## config.mk

```make
export PLATFORM = ihp-sg13g2
export DESIGN_NAME = pin_verify_flat
export DESIGN_NICKNAME = d
export VERILOG_FILES = /design/src/rtl/pin_verify_pkg.sv /design/src/rtl/pin_verify_if.sv /design/src/rtl/pin_verify_hold_timer.sv /design/src/rtl/pin_verify.sv /design/src/flat_wrapper.sv
export SDC_FILE = /design/constraint.sdc
export NUM_CORES = 1
export LEC_CHECK = 0
export ABC_AREA = 1
export CAP_MARGIN = 10
export CORE_MARGIN = 22
export CORE_UTILIZATION = 40
export DETAILED_ROUTE_END_ITERATION = 6
export DONT_BUFFER_PORTS = 1
export PLACE_DENSITY_LB_ADDON = 0.2
export SLEW_MARGIN = 15
export SYNTH_ARGS = -nofsm -noshare
export SYNTH_HDL_FRONTEND = slang
export SYNTH_SLANG_ARGS = --single-unit
```

## constraint.sdc

```tcl
create_clock -name clk -period 2.1 [get_ports clk]
set_input_delay 0.21 -clock clk [delete_from_list [all_inputs] [get_ports clk]]
set_output_delay 0.21 -clock clk [all_outputs]
set_load 0.01 [all_outputs]
```

## src/rtl/pin_verify_pkg.sv

```systemverilog
// Shared state encoding, default parameter values and width helpers for pin_verify.
package pin_pkg;

    typedef enum logic [2:0] {
        IDLE    = 3'd0,
        ENTRY   = 3'd1,
        CHECK   = 3'd2,
        OK      = 3'd3,
        BAD     = 3'd4,
        LOCKOUT = 3'd5
    } state_e;

    localparam int DIGIT_W_DEF        = 2;
    localparam int PIN_LEN_DEF        = 4;
    localparam int MAX_TRIES_DEF      = 3;
    localparam int HOLD_CYCLES_DEF    = 4;
    localparam int LOCKOUT_CYCLES_DEF = 16;

    function automatic int pin_w(input int digit_w, input int pin_len);
        return digit_w * pin_len;
    endfunction

    function automatic int cnt_w(input int pin_len);
        return $clog2(pin_len + 1);
    endfunction

    function automatic int try_w(input int max_tries);
        return $clog2(max_tries + 1);
    endfunction

    function automatic int tmr_w(input int hold_cycles, input int lockout_cycles);
        return $clog2(((hold_cycles > lockout_cycles) ? hold_cycles : lockout_cycles) + 1);
    endfunction

endpackage

```

## src/rtl/pin_verify_if.sv

```systemverilog
// Keypad-side strobes and status outputs of the PIN checker.
interface pin_verify_if import pin_pkg::*; #(
    parameter int DIGIT_W   = DIGIT_W_DEF,
    parameter int PIN_LEN   = PIN_LEN_DEF,
    parameter int MAX_TRIES = MAX_TRIES_DEF
);
    localparam int CNT_W = cnt_w(PIN_LEN);
    localparam int TRY_W = try_w(MAX_TRIES);

    logic [DIGIT_W-1:0] digit;
    logic               submit;
    logic               clear;
    logic               waiting;
    logic               correct;
    logic               incorrect;
    logic               locked;
    logic [CNT_W-1:0]   digits_entered;
    logic [TRY_W-1:0]   tries_left;
    logic               bug;

    modport master (
        output digit, submit, clear,
        input  waiting, correct, incorrect, locked, digits_entered, tries_left, bug
    );

    modport slave (
        input  digit, submit, clear,
        output waiting, correct, incorrect, locked, digits_entered, tries_left, bug
    );
endinterface

```

## src/rtl/pin_verify_hold_timer.sv

```systemverilog
// Down-counter timing the correct/incorrect hold and the lockout window.
module hold_timer #(
    parameter int W = 5
) (
    input  logic         clk,
    input  logic         reset_n,
    input  logic         load_i,
    input  logic [W-1:0] load_val_i,
    output logic         busy_o,
    output logic         done_o
);
    logic [W-1:0] count_q;

    always_ff @(posedge clk or negedge reset_n) begin
        if (!reset_n) begin
            count_q <= '0;
        end else if (load_i) begin
            count_q <= load_val_i;
        end else if (count_q != '0) begin
            count_q <= count_q - W'(1);
        end
    end

    // done marks the final cycle of the window so the owner leaves on the next edge
    assign done_o = (count_q == W'(1));
    assign busy_o = (count_q != '0);
endmodule

```

## src/rtl/pin_verify.sv

```systemverilog
// PIN entry FSM: shifts in digits, compares against PASSKEY, holds result flags and locks out.
module pin_verify import pin_pkg::*; #(
    parameter int DIGIT_W                           = DIGIT_W_DEF,
    parameter int PIN_LEN                           = PIN_LEN_DEF,
    parameter logic [DIGIT_W*PIN_LEN-1:0] PASSKEY   = 8'b10100101,
    parameter int MAX_TRIES                         = MAX_TRIES_DEF,
    parameter int HOLD_CYCLES                       = HOLD_CYCLES_DEF,
    parameter int LOCKOUT_CYCLES                    = LOCKOUT_CYCLES_DEF
) (
    input  logic         clk,
    input  logic         reset_n,
    pin_verify_if.slave  bus
);
    localparam int PIN_W = pin_w(DIGIT_W, PIN_LEN);
    localparam int CNT_W = cnt_w(PIN_LEN);
    localparam int TRY_W = try_w(MAX_TRIES);
    localparam int TMR_W = tmr_w(HOLD_CYCLES, LOCKOUT_CYCLES);

    localparam logic [CNT_W-1:0] LAST_DIGIT = CNT_W'(PIN_LEN - 1);
    localparam logic [TRY_W-1:0] TRIES_MAX  = TRY_W'(MAX_TRIES);
    localparam logic [TMR_W-1:0] HOLD_LD    = TMR_W'(HOLD_CYCLES);
    localparam logic [TMR_W-1:0] LOCK_LD    = TMR_W'(LOCKOUT_CYCLES);

    state_e           state_q;
    logic [PIN_W-1:0] pin_q, pin_d;
    logic [CNT_W-1:0] cnt_q;
    logic [TRY_W-1:0] tries_q;
    logic             waiting_q, correct_q, incorrect_q, locked_q, bug_q;
    logic             match, tmr_load, tmr_busy, tmr_done;
    logic [TMR_W-1:0] tmr_val;

    generate
        if (PIN_LEN == 1) begin : g_single
            assign pin_d = bus.digit;
        end else begin : g_shift
            assign pin_d = {pin_q[PIN_W-DIGIT_W-1:0], bus.digit};
        end
    endgenerate

    assign match    = (pin_q == PASSKEY);
    assign tmr_load = (state_q == CHECK);
    assign tmr_val  = (match || tries_q != TRY_W'(1)) ? HOLD_LD : LOCK_LD;

    hold_timer #(.W(TMR_W)) u_timer (
        .clk        (clk),
        .reset_n    (reset_n),
        .load_i     (tmr_load),
        .load_val_i (tmr_val),
        .busy_o     (tmr_busy),
        .done_o     (tmr_done)
    );

    always_ff @(posedge clk or negedge reset_n) begin
        if (!reset_n) begin
            state_q     <= IDLE;
            pin_q       <= '0;
            cnt_q       <= '0;
            tries_q     <= TRIES_MAX;
            waiting_q   <= 1'b1;
            correct_q   <= 1'b0;
            incorrect_q <= 1'b0;
            locked_q    <= 1'b0;
            bug_q       <= 1'b0;
        end else begin
            case (state_q)
                IDLE, ENTRY: begin
                    // clear wins over a coincident submit
                    if (bus.clear) begin
                        pin_q   <= '0;
                        cnt_q   <= '0;
                        state_q <= IDLE;
                    end else if (bus.submit) begin
                        pin_q <= pin_d;
                        cnt_q <= cnt_q + CNT_W'(1);
                        if (cnt_q == LAST_DIGIT) begin
                            state_q   <= CHECK;
                            waiting_q <= 1'b0;
                        end else begin
                            state_q <= ENTRY;
                        end
                    end
                end
                CHECK: begin
                    cnt_q <= '0;
                    pin_q <= '0;
                    if (match) begin
                        state_q   <= OK;
                        correct_q <= 1'b1;
                        tries_q   <= TRIES_MAX;
                    end else if (tries_q > TRY_W'(1)) begin
                        state_q     <= BAD;
                        incorrect_q <= 1'b1;
                        tries_q     <= tries_q - TRY_W'(1);
                    end else begin
                        state_q     <= LOCKOUT;
                        incorrect_q <= 1'b1;
                        locked_q    <= 1'b1;
                        tries_q     <= '0;
                    end
                end
                OK, BAD: begin
                    if (tmr_done || !tmr_busy) begin
                        state_q     <= IDLE;
                        correct_q   <= 1'b0;
                        incorrect_q <= 1'b0;
                        waiting_q   <= 1'b1;
                    end
                end
                LOCKOUT: begin
                    if (tmr_done || !tmr_busy) begin
                        state_q     <= IDLE;
                        incorrect_q <= 1'b0;
                        locked_q    <= 1'b0;
                        waiting_q   <= 1'b1;
                        tries_q     <= TRIES_MAX;
                    end
                end
                default: begin
                    bug_q       <= 1'b1;
                    state_q     <= IDLE;
                    pin_q       <= '0;
                    cnt_q       <= '0;
                    waiting_q   <= 1'b1;
                    correct_q   <= 1'b0;
                    incorrect_q <= 1'b0;
                    locked_q    <= 1'b0;
                end
            endcase
        end
    end

    assign bus.waiting        = waiting_q;
    assign bus.correct        = correct_q;
    assign bus.incorrect      = incorrect_q;
    assign bus.locked         = locked_q;
    assign bus.digits_entered = cnt_q;
    assign bus.tries_left     = tries_q;
    assign bus.bug            = bug_q;
endmodule
```

## src/flat_wrapper.sv

```systemverilog
// flat-port wrapper written by rule: the top's interface ports become plain ports
module pin_verify_flat import pin_pkg::*;
#(
    parameter int DIGIT_W                           = DIGIT_W_DEF,
    parameter int PIN_LEN                           = PIN_LEN_DEF,
    parameter logic [DIGIT_W*PIN_LEN-1:0] PASSKEY   = 8'b10100101,
    parameter int MAX_TRIES                         = MAX_TRIES_DEF,
    parameter int HOLD_CYCLES                       = HOLD_CYCLES_DEF,
    parameter int LOCKOUT_CYCLES                    = LOCKOUT_CYCLES_DEF
)
  (clk, reset_n, bus_digit, bus_submit, bus_clear, bus_waiting, bus_correct, bus_incorrect, bus_locked, bus_digits_entered, bus_tries_left, bus_bug);
  pin_verify_if #(.DIGIT_W(DIGIT_W), .PIN_LEN(PIN_LEN), .MAX_TRIES(MAX_TRIES)) bus_i ();
  input  logic clk;
  input  logic reset_n;
  input wire logic [$bits(bus_i.digit)-1:0] bus_digit;
  input wire logic [$bits(bus_i.submit)-1:0] bus_submit;
  input wire logic [$bits(bus_i.clear)-1:0] bus_clear;
  output wire logic [$bits(bus_i.waiting)-1:0] bus_waiting;
  output wire logic [$bits(bus_i.correct)-1:0] bus_correct;
  output wire logic [$bits(bus_i.incorrect)-1:0] bus_incorrect;
  output wire logic [$bits(bus_i.locked)-1:0] bus_locked;
  output wire logic [$bits(bus_i.digits_entered)-1:0] bus_digits_entered;
  output wire logic [$bits(bus_i.tries_left)-1:0] bus_tries_left;
  output wire logic [$bits(bus_i.bug)-1:0] bus_bug;
  assign bus_i.digit = bus_digit;
  assign bus_i.submit = bus_submit;
  assign bus_i.clear = bus_clear;
  assign bus_waiting = bus_i.waiting;
  assign bus_correct = bus_i.correct;
  assign bus_incorrect = bus_i.incorrect;
  assign bus_locked = bus_i.locked;
  assign bus_digits_entered = bus_i.digits_entered;
  assign bus_tries_left = bus_i.tries_left;
  assign bus_bug = bus_i.bug;
  pin_verify #(.DIGIT_W(DIGIT_W), .PIN_LEN(PIN_LEN), .PASSKEY(PASSKEY), .MAX_TRIES(MAX_TRIES), .HOLD_CYCLES(HOLD_CYCLES), .LOCKOUT_CYCLES(LOCKOUT_CYCLES)) u_core (.clk(clk), .reset_n(reset_n), .bus(bus_i));
endmodule
```

# == Word-level counts from Yosys, hierarchy flattened ==
# Cells that the tools add are included.
# W data, S select, Z words.
# totals
input_bits,6
wordCells,91
reg_bits,26
output_inout_bits,10
# classes
n_reduce_logical,20
n_bitwise,5
n_addsub,3
order_cmp,1
n_eq_ne,19
n_mux,33
# ops
cell,n
$mux W3,6
$mux W8,2
$pmux W8 S2,1
$mux W5,3
$ne A2 B1 Y1 const B,6
$pmux W1 S3,4
$mux W1,10
$eq A3 B2 Y1 const B,3
$pmux W3 S3,1
$eq A8 B8 Y1 const B,1
$mux W2,4
$ne A2 B2 Y1 const B,4
$eq A3 B3 Y1 const B,2
$pmux W3 S2,1
$reduce_and A2 Y1,3
$reduce_and A3 Y1,2
$reduce_or A3 Y1,2
$reduce_or A6 Y1,1
$eq A5 B1 Y1 const B,1
$not A1 Y1,5
$reduce_and A5 Y1,1
$reduce_bool A5 Y1,1
$sub A5 B1 Y5 const B,1
$pmux W2 S2,1
12 further kinds,15

# == Depth between registers and ports, before layout ==
# Gate-level depths: netlist of the first run.
# depth
word_depth,5
depth_mapped,9
ltp_nobuf,9

# == Modules after synthesis ==
# From an unflattened synthesis of the first run, not the netlist that was laid out.
# hier_totals
cells_unflattened,184
area_unflattened_um2,2551.0
# by_module_without_submodules
mod,cells_each,area_each_um2,instances
pin_verify,148,2052.0,1
hold_timer,36,499.0,1

# == Least setup slack after synthesis of the first run ==
# No wires, ideal clock.
# synth_timing
kind,flip-flop to flip-flop
from,register u_core.state_q[2]
to,register u_core.pin_q[2]
setup_ns,0.127
arrival_time_ns,0.762
stages_incl_launch_ff,9
slack_ns,1.212
path_buffers,0
period_less_slack_ns,0.888
cell_sequence,dfrbpq_1 > nor2_2 > nand2b_2 > nor2_1 > inv_2 > nand2_2 > nor2_2 > inv_2 > o21ai_1
# synth_via
elab_chain_cells,4
elab_cells_between_ends,11
classes_between,eq/ne: 5; mux: 1; bitwise: 1; reduce/logical: 4
# synth_lines
item,line_no,source
"start, declared",pin_verify.sv:24,state_e state_q;
"start signal, assigned",pin_verify.sv:55,state_q <= IDLE;
"start signal, assigned",pin_verify.sv:71,state_q <= IDLE;
"start signal, assigned",pin_verify.sv:76,state_q <= CHECK;
"$eq A3 B1 Y1, or another cell as far along",pin_verify.sv:65,case (state_q)
$reduce_or A2 Y1 or $reduce_or A3 Y1 (tied branches),-,
$ne A3 B3 Y1 (no line) or $not A1 Y1 (tied branches),-,
$reduce_and A2 Y1 (no line),-,
"end signal, assigned",pin_verify.sv:73,pin_q <= pin_d;
"end, declared",pin_verify.sv:25,"logic [PIN_W-1:0] pin_q, pin_d;"
# Several ways; a longest one is shown, not always the timed one.
# A chain may end at the register's enable or synchronous reset.

# == Final worst setup path of the first run ==
# layout_timing
from,register u_core.state_q[2]
to,register u_core.pin_q[7]
# The elaborated chain is that of the path after synthesis.

==> impl_metrics.csv, run 1 <==
group,metric,value,unit
place,place_area,2400,um^2
timing,worst_hold_slack,106.8,ps
clock_tree,clockRootBuffer,"buf_4",
floorplan,die_w,121.4,um
power,p_per_area,634.4,nW/um^2
grt,grt_overflow_total,0,
finish,drive_above_1_share,9.040,%
finish,final_util,42.78,%
clock_tree,cts_tree,"done",
timing,max_slew.worst_pin.slew,267.5,ps
grt,use_metal3,6.630,%
timing,post-route-min-period,1082,ps
setup_path,start_kind,"flip-flop",
clock_tree,numCtsBuffers,5,
routing,vias_per_cell,5.994,
finish,area_growth,3.791,%
clock_tree,cts_setup_buffers,0,
setup_path,end_kind,"flip-flop",
place,place_worst_setup_slack,1028,ps
routing,drtIter0Drc,34,
setup_path,path_class,"reg2reg",
timing,fmax,924.3,MHz
clock_tree,cts.sinks,26,
finish,multiInputGateArea,950.7,um^2
power,power.leakage,213.7,nW
floorplan,die_area,14730,um^2
routing,drt_pass1_iterations,4,
grt,grt_antenna_before_repair,0,
timing,slew_viol_final,0,
setup_path,critical_path_peak_fanout,8,
clock_tree,cts.clk_slew.worst_paths,50,ps
floorplan,taps,0,
synth,synth_nets,175,
setup_path,r2r_end,"u_core.pin_q[7]",
setup_path,worstPathRequired,2170,ps
floorplan,chipHeight,121.4,um
grt,grt_pass1_vias,1069,
timing,fin_ws,1018,ps
grt,grt_pass1_wl,6415,um
finish,design_area,2484,um^2
routing,postRouteAntennaNets,0,
timing,hold_viol,0,
place,dp_hpwl,2975,um
synth,synth-seq-cells,26,
finish,fillers,377,
grt,gr-usage-metal4,0,%
setup_path,r2r_slack,1020,ps
finish,fin_nets,183,
clock_tree,clk_latency,200,ps
place,place.gp.congestion,0.4927,
floorplan,start_util,41.22,%
grt,metal2_usage,10.11,%
synth,syn-instance-count,169,
synth,netlist_area,2393,um^2
clock_tree,h-tree-depth,2,
setup_path,critPathArrivalTime,1150,ps
synth,ys_seq_area_share,53.22,%
place,port_buffers,0,
clock_tree,clockBufferDepth,2,
timing,slew-limit-headroom,89.33,%
flow_run,cap_violations,0,
grt,grt_usage,4.073,%
timing,grt_setup_unrepaired,"no",
timing,final-setup-viol-count,0,
place,dp_cells,170,
finish,n_antenna_cell,0,
setup_path,timing.rr.start,"u_core.state_q[2]",
outcome,status,"complete, no violations",
grt,grt_busiest_layer,"Metal2",
timing,final.setup.tns,0,ps
clock_tree,cts_resized,0,
grt,grt_max_degree,27,
routing,wl_per_cell,22.20,um
floorplan,core,5806,um^2
timing,finClkSkew,2.948,ps
routing,drc,0,
routing,route.vias.total,1061,
finish,register_area,1274,um^2
floorplan,io_pins,16,
routing,totalWireLength,3929,um
hold_path,hold_class,"in2async",
power,p_total,1.576,mW
timing,min_period_over_period,51.52,%
finish,fin_cells,177,
power,ir_drop,7832,uV
synth,yosysWarnings,1,
clock_tree,postCtsHoldBufs,0,
floorplan,fp-row-count,20,
synth,avgSynthCellArea,14.16,um^2
setup_path,reg2reg_depth,8,
synth,yosysUniqueCellTypes,16,
timing,drv_fanout,0,
[worst max path at each step]
stage | depth (start not counted) | to | startpoint | slack [ps]
global route | 8 | u_core.pin_q[2] | u_core.state_q[2] | 890
floorplan | 8 | u_core.pin_q[2] | u_core.state_q[2] | 1210
global placement | 8 | u_core.pin_q[2] | u_core.state_q[2] | 1050
finish | 8 | u_core.pin_q[7] | u_core.state_q[2] | 1020
CTS | 8 | u_core.pin_q[7] | u_core.state_q[2] | 1000
detailed placement | 8 | u_core.pin_q[7] | u_core.state_q[2] | 1030
[kinds of logic after synthesis]
family          count (synthesis)  share of synthesized area [%]
compound gates                 30                          11.75
buf+inv                        29                          7.051
flops                          26                          53.22
simple gates                   84                          27.98
[state kept, by name, summed over array words and instances, names as in the netlist]
name                       flops
u_core.bus.locked              1
u_core.pin_q                   8
u_core.bus.incorrect           1
u_core.bus.waiting             1
u_core.bus.correct             1
u_core.bus.bug                 1
u_core.bus.tries_left          2
u_core.state_q                 3
u_core.u_timer.count_q         5
u_core.bus.digits_entered      3
[worst max-delay path, cell delays in order, from the launching register on]
cell and delay [ps]:
dfrbpq_1 260, nor2_2 80, nand2b_2 70, nor2_1 50, inv_2 40, nand2_2 120, nor2_2 180, inv_2 70
o21ai_1 90
[cells in the final DEF, fill, tap and decap left out, types with 4 or more instances in the layout]
master / count
inv_1: 27
nand3_1: 10
a21oi_1: 11
dfrbpq_1: 26
nor2_1: 15
o21ai_1: 16
nand2_1: 47
buf_4: 5
nor2b_1: 4
[power by group]
group | switching (mW) | total (mW) | internal, mW
combinational | 0.246 | 0.379 | 0.133
sequential | 0.0909 | 0.995 | 0.904
clock | 0.110 | 0.201 | 0.0910
[layout make-up]
| type | instances | share of cell area (%) |
|---|---|---|
| Clock buffer | 5 | 2.922 |
| Inverter | 29 | 6.793 |
| Multi-Input combinational cell | 114 | 38.28 |
| Sequential cell | 26 | 51.28 |
| Clock inverter | 2 | 0.4383 |
| Timing Repair Buffer | 1 | 0.2922 |
[synthesized netlist by cell type (all sizes together)]
cell type  instances  share of area (%)
dfrbpq            26                 53
nor2b              4                1.5
nand3b             1               0.53
nor2              18                5.9
a21o               2                1.1
inv               29                7.1
nand2b             1               0.61
o21ai             16                6.1
nand3             10                3.8
nand2             50                 16
a21oi             11                4.2
a22oi              1               0.45
[layer usage]
metal / part of all wire [%] / vias to the layer above / routed length [um]
Metal1: - / 565 / -
Metal2: 53 / 485 / 2079
Metal3: 46 / 11 / 1812
Metal4: 0.97 / 0 / 38
Metal5: 0 / - / 0
No activity file was read; power rests on OpenSTA's default activity.
==> run 2: changes to the inputs <==
==> constraint.sdc (replaced) <==
create_clock -name clk -period 1 [get_ports clk]
set_input_delay 0.1 -clock clk [delete_from_list [all_inputs] [get_ports clk]]
set_output_delay 0.1 -clock clk [all_outputs]
set_load 0.01 [all_outputs]
==> run 2 against run 1 <==
Compared with the run above: fmax increased by 15%; the run now ends with fanout limit unresolved; combinational power grew 140%; register-to-register slack worse by 960 ps; critical endpoint unchanged; hold slack lost 100 ps; power rose by 120%; largest cell class unchanged.
==> impl_metrics.csv, run 2 (synthesized netlist as in run 1, its figures left out) <==
group,metric,value,unit
routing,vias_per_cell,5.705,
finish,final_cell_mix,"nand2_1, inv_1, dfrbpq_1",
outcome,status,"finished with violations",
timing,min_period_over_period,93.93,%
setup_path,start_kind,"flip-flop",
power,ir_drop,8168,uV
finish,layout_commonest_cell,"nand2_1",
floorplan,die_w,121.4,um
clock_tree,numCtsBuffers,5,
routing,totalWireLength,4060,um
finish,top_regs,"u_core.pin_q x8, u_core.u_timer.count_q x5",
finish,largest-register,"u_core.pin_q",
routing,topRoutingLayerUsed,"Metal4",
timing,grt_setup_unrepaired,"yes",
floorplan,die_area,14730,um^2
floorplan,chipHeight,121.4,um
floorplan,core,5806,um^2
hold_path,hold_depth,2,
power,p_total,3.391,mW
routing,drt_pass1_iterations,4,
timing,post-route-min-period,939.3,ps
grt,grt_antenna_before_repair,0,
flow_run,cap_violations,0,
clock_tree,clockBufferDepth,2,
setup_path,path_class,"reg2reg",
power,p_clk_share,12.0,%
timing,fmax,1065,MHz
finish,final_util,45.53,%
setup_path,reg2reg_depth,6,
place,place_worst_setup_slack,4.285,ps
finish,largest_reg_flops,8,
clock_tree,cts.sinks,26,
power,internal_power,2.430,mW
grt,grt_overflow_total,0,
timing,final-setup-viol-count,0,
place,dp_hpwl,3019,um
timing,finClkSkew,6.343,ps
routing,drc,0,
power,pwr-share-seq,61.4,%
grt,grt_max_degree,27,
hold_path,hold_class,"in2reg",
power,power.leakage,206.6,nW
clock_tree,clockRootBuffer,"buf_4",
clock_tree,clk_latency,200,ps
timing,hold_viol,0,
routing,route.vias.total,1084,
power,power_frac_comb,26.6,%
timing,drv_fanout,2,
setup_path,end_kind,"flip-flop",
floorplan,taps,0,
finish,fin_nets,196,
timing,slew-limit-headroom,84.14,%
setup_path,critical_path_peak_fanout,7,
timing,fin_ws,60.70,ps
finish,n_antenna_cell,0,
setup_path,critPathArrivalTime,1010,ps
place,dp_cells,175,
setup_path,worstPathRequired,1070,ps
power,switchingPower,0.9613,mW
grt,grt_pass1_wl,6163,um
routing,wl_metal4,111,um
timing,slew_viol_final,0,
clock_tree,h-tree-depth,2,
place,place.gp.congestion,0.4905,
floorplan,fp-row-count,20,
grt,grt_pass1_vias,1074,
place,port_buffers,0,
floorplan,io_pins,16,
clock_tree,cts_tree,"done",
power,p_per_area,1283,nW/um^2
grt,grt_usage,3.944,%
floorplan,start_util,41.22,%
finish,area_growth,10.46,%
power,netSwitchingFraction,28.35,%
routing,drtIter0Drc,48,
routing,postRouteAntennaNets,0,
finish,drive_above_1_share,15.26,%
timing,max_slew.worst_pin.slew,397.7,ps
routing,wl_per_cell,21.37,um
finish,fin_cells,190,
routing,wl_metal3,1894,um
outcome,violations,"fanout limit",
clock_tree,cts.clk_slew.worst_paths,50,ps
routing,wl_metal2,2055,um
-- run 2: repair_timing --
action                                 4_1_cts  5_1_grt
resized for setup                            0       12
setup buffers                                2        3
pin swaps                                    1        6
setup endpoints to repair                    1       17
hold buffers                                 0        3
endpoints found under the hold margin        0        3
-- run 2: path summary, 6_finish.rpt --
kind,endpoint,start,slack [ps]
hold / removal,u_core.pin_q[0],bus_digit[0],5
max in group asynchronous,u_core.pin_q[4],reset_n,240
setup reg to reg,u_core.pin_q[7],u_core.state_q[1],60
setup / recovery,u_core.pin_q[7],u_core.state_q[1],60
hold reg to reg,u_core.u_timer.count_q[0],u_core.u_timer.count_q[0],300
min in group asynchronous,u_core.pin_q[6],reset_n,420
-- run 2: cell type report --
cell class | count | area, um^2
clock buffer | 5 | 72.58
clock inverter | 2 | 10.89
fill | 362 | 3163
inverter | 29 | 170.6
multi-input combinational | 114 | 978.0
sequential | 26 | 1277
timing repair buffer | 14 | 134.3
-- run 2: power groups by stage --
stage / logic, mW / clock network, mW / registers (mW)
2_1_floorplan: 0.637 / 0 / 2.06
3_3_place_gp: 0.835 / 0 / 2.09
3_5_place_dp: 0.848 / 0 / 2.10
4_1_cts: 0.854 / 0.422 / 2.08
5_1_grt: 1.03 / 0.451 / 2.12
6_report: 0.901 / 0.408 / 2.08
-- run 2: worst max-delay path: stages (launching register included) --
cell	delay (ps)
dfrbpq_2	240
nor2_1	90
a21oi_2	70
nand2_2	90
nor2_2	180
inv_2	70
o21ai_1	80
-- run 2: metrics by stage --
step / instance area, um^2 / TNS, ps / hold slack, ps
4_1_cts: 2537 / 0 / 1.815
3_5_place_dp: 2439 / 0 / 210.6
5_1_grt: 2644 / -132.2 / 2.560
6_report: 2644 / 0 / 5.253
3_3_place_gp: 2439 / 0 / 212.9
2_1_floorplan: 2393 / 0 / 197.0
-- run 2: routing by layer --
| metal | up-vias | global-route usage (%) |
|---|---|---|
| Metal5 | - | 0 |
| Metal4 | 0 | 0 |
| Metal3 | 25 | 6.904 |
| Metal2 | 462 | 9.137 |
| Metal1 | 597 | - |
==> run 3: changes to the inputs <==
--- a/config.mk
+++ b/config.mk
@@ -8,11 +8,12 @@
 export ABC_AREA = 1
 export CAP_MARGIN = 10
 export CORE_MARGIN = 22
-export CORE_UTILIZATION = 40
+export CORE_UTILIZATION = 60
 export DETAILED_ROUTE_END_ITERATION = 6
 export DONT_BUFFER_PORTS = 1
 export PLACE_DENSITY_LB_ADDON = 0.2
 export SLEW_MARGIN = 15
 export SYNTH_ARGS = -nofsm -noshare
 export SYNTH_HDL_FRONTEND = slang
+export SYNTH_HIERARCHICAL = 1
 export SYNTH_SLANG_ARGS = --single-unit
==> run 3 against run 2 <==
Compared with the run above: highest routed layer is now Metal5; combinational power increased by 44%; critical path depth increased by 2; the run ends with setup timing unresolved; count of clock-buffer cells in the layout unchanged.
==> impl_metrics.csv, run 3 <==
group,metric,value,unit
setup_path,cpMaxStageDelayCell,"dfrbpq_1",
setup_path,critPathArrivalTime,1150,ps
clock_tree,h-tree-depth,2,
place,dp_hpwl,3207,um
power,p_total,3.736,mW
timing,post-route-min-period,1046,ps
clock_tree,numCtsBuffers,5,
finish,final_util,73.46,%
finish,largest-register,"u_core/pin_q",
synth,yosysUniqueCellTypes,22,
setup_path,r2r_slack,-50,ps
synth,avgSynthCellArea,13.86,um^2
floorplan,fp-row-count,17,
floorplan,chipHeight,109.2,um
timing,slew-limit-headroom,91.00,%
setup_path,crit_end,"u_core/state_q[0]",
finish,largest_reg_flops,8,
clock_tree,cts.clk_slew.worst_paths,80,ps
setup_path,cp.depth,8,
setup_path,critPathMostFrequentCell,"nand2_1",
setup_path,critPathMaxStageDelay,210,ps
routing,totalWireLength,4780,um
synth,synth_area_leaders,"dfrbpq_1, nand2_1, inv_1, o21ai_1, nor2_1",
timing,fin_ws,-46.21,ps
synth,synth_commonest_cells,"nand2_1, dfrbpq_1, inv_1",
clock_tree,cts.sinks,26,
synth,syn-instance-count,184,
hold_path,hold_class,"in2reg",
finish,n_antenna_cell,0,
setup_path,path_class,"reg2reg",
timing,slew_viol_final,0,
synth,synth_most_common_cell,"nand2_1",
routing,drt_pass1_iterations,4,
routing,drc,0,
setup_path,cp-startpoint,"u_core/u_timer/count_q[0]",
grt,grt_usage,5.348,%
finish,final_cell_mix,"nand2_1, buf_1, inv_1",
timing,fmax,955.8,MHz
grt,grt_max_degree,22,
routing,route.vias.total,1333,
synth,synth_top_area_share,49.93,%
grt,grt_overflow_total,0,
routing,vias_per_cell,5.746,
setup_path,timing.rr.start,"u_core/u_timer/count_q[0]",
timing,finClkSkew,5.423,ps
floorplan,core,4164,um^2
timing,min_period_over_period,104.6,%
timing,drv_fanout,0,
floorplan,taps,0,
synth,synth_top_area_cell,"dfrbpq_1",
power,p_per_area,1221,nW/um^2
synth,yosysWarnings,5,
flow_run,cap_violations,0,
synth,ys.flop_type,"dfrbpq_1",
place,place.gp.congestion,0.4950,
clock_tree,clk_latency,210,ps
floorplan,io_pins,16,
clock_tree,cts_tree,"done",
finish,fillers,187,
power,power.leakage,89.69,nW
setup_path,cp_top_family,"simple AND/OR/NAND/NOR gates",
synth,netlist_area,2551,um^2
finish,area_growth,19.91,%
routing,postRouteAntennaNets,0,
clock_tree,clockBufferDepth,2,
timing,max_slew.worst_pin.slew,225.6,ps
routing,wl_per_cell,20.60,um
timing,grt_setup_unrepaired,"yes",
timing,hold_viol,0,
outcome,status,"finished with violations",
synth,ys_seq_area_share,49.93,%
outcome,violations,"setup timing",
floorplan,die_w,109.2,um
floorplan,start_util,61.26,%
routing,drtIter0Drc,61,
power,ir_drop,14130,uV
finish,drive_above_1_share,24.14,%
grt,grt_antenna_before_repair,0,
setup_path,r2r_end,"u_core/state_q[0]",
finish,fin_nets,238,
setup_path,end_kind,"flip-flop",
setup_path,reg2reg_depth,8,
timing,final-setup-viol-count,8,
clock_tree,clockRootBuffer,"buf_2",
finish,top_regs,"u_core/pin_q x8, u_core/u_timer/count_q x5",
setup_path,path_cells,"nor2_2 > nand3b_1 > nor2b_2 > buf_2 > a21oi_2 > nand2_2 > nand2_1 > nand2_1",
setup_path,critical_path_peak_fanout,3,
synth,synth-seq-cells,26,
setup_path,crit_buf_inv,1,
grt,grt_pass1_vias,1193,
place,port_buffers,0,
finish,layout_commonest_cell,"nand2_1",
setup_path,start_kind,"flip-flop",
setup_path,worstPathRequired,1100,ps
grt,grt_pass1_wl,7164,um
floorplan,die_area,11930,um^2
-- run 3: how the worst min path moves through the flow --
stage,start,end,slack (ps),cells past startpoint
floorplan,reset_n,u_core/bus.bug,200,0
global placement,reset_n,u_core/pin_q[6],210,0
detailed placement,reset_n,u_core/pin_q[4],210,0
CTS,bus_clear,u_core/bus.digits_entered[2],120,4
global route,bus_clear,u_core/bus.digits_entered[2],110,4
finish,bus_clear,u_core/bus.digits_entered[2],120,4
-- run 3: area by class of cell --
type	count	area (um^2)	area share [%]
timing repair buffer	40	375.6	12.28
multi-input combinational	128	1154	37.72
clock inverter	2	10.89	0.3559
sequential	26	1281	41.87
tie	3	21.77	0.7117
inverter	28	170.6	5.575
clock buffer	5	45.36	1.483
-- run 3: stage by stage --
stage	setup TNS, ps	setup slack (ps)	hold WS [ps]	cells	area (um^2)
after floorplan	0	8.533	197.0	186	2566
after global placement	0	12.86	205.5	201	2676
after detailed placement	-121.1	-41.54	210.9	201	2676
after CTS	0	0.3084	124.1	214	2841
after global routing	-765.3	-124.5	111.3	232	3059
final	-200.3	-46.21	124.7	232	3059
-- run 3: worst min-delay path: stages --
cell and delay, ps:
nor2_2 30, buf_2 80, nand2_1 40, o21ai_1 50
-- run 3: logic make-up (layout without fill, tap and decap cells) --
| logic type | count (synthesis) | in the layout | share of synthesized area [%] |
|---|---|---|---|
| buffers and inverters | 29 | 75 | 7.468 |
| other | 1 | 3 | 0.2845 |
| flip-flops | 26 | 26 | 49.93 |
| XOR/XNOR | 2 | 2 | 1.138 |
| AO/OA/AOI/OAI | 26 | 26 | 9.600 |
| AND/OR/NAND/NOR | 100 | 100 | 31.58 |
-- run 3: repair_timing --
action,in CTS,in global routing
hold buffers,4,0
hold endpoints to repair,23,0
resized for setup,9,26
setup buffers,2,15
pin swaps,3,14
setup endpoints to repair,6,31
-- run 3: metal layers --
metal | GRT usage, % | wire length (um)
Metal2 | 14.41 | 2564
Metal3 | 7.852 | 1990
Metal4 | 0 | 211
Metal5 | 0 | 14
-- run 3: report_power, final --
group / switching (mW) / internal (mW)
registers: 0.191 / 1.92
logic: 0.769 / 0.536
clock network: 0.214 / 0.107
total: 1.17 / 2.56
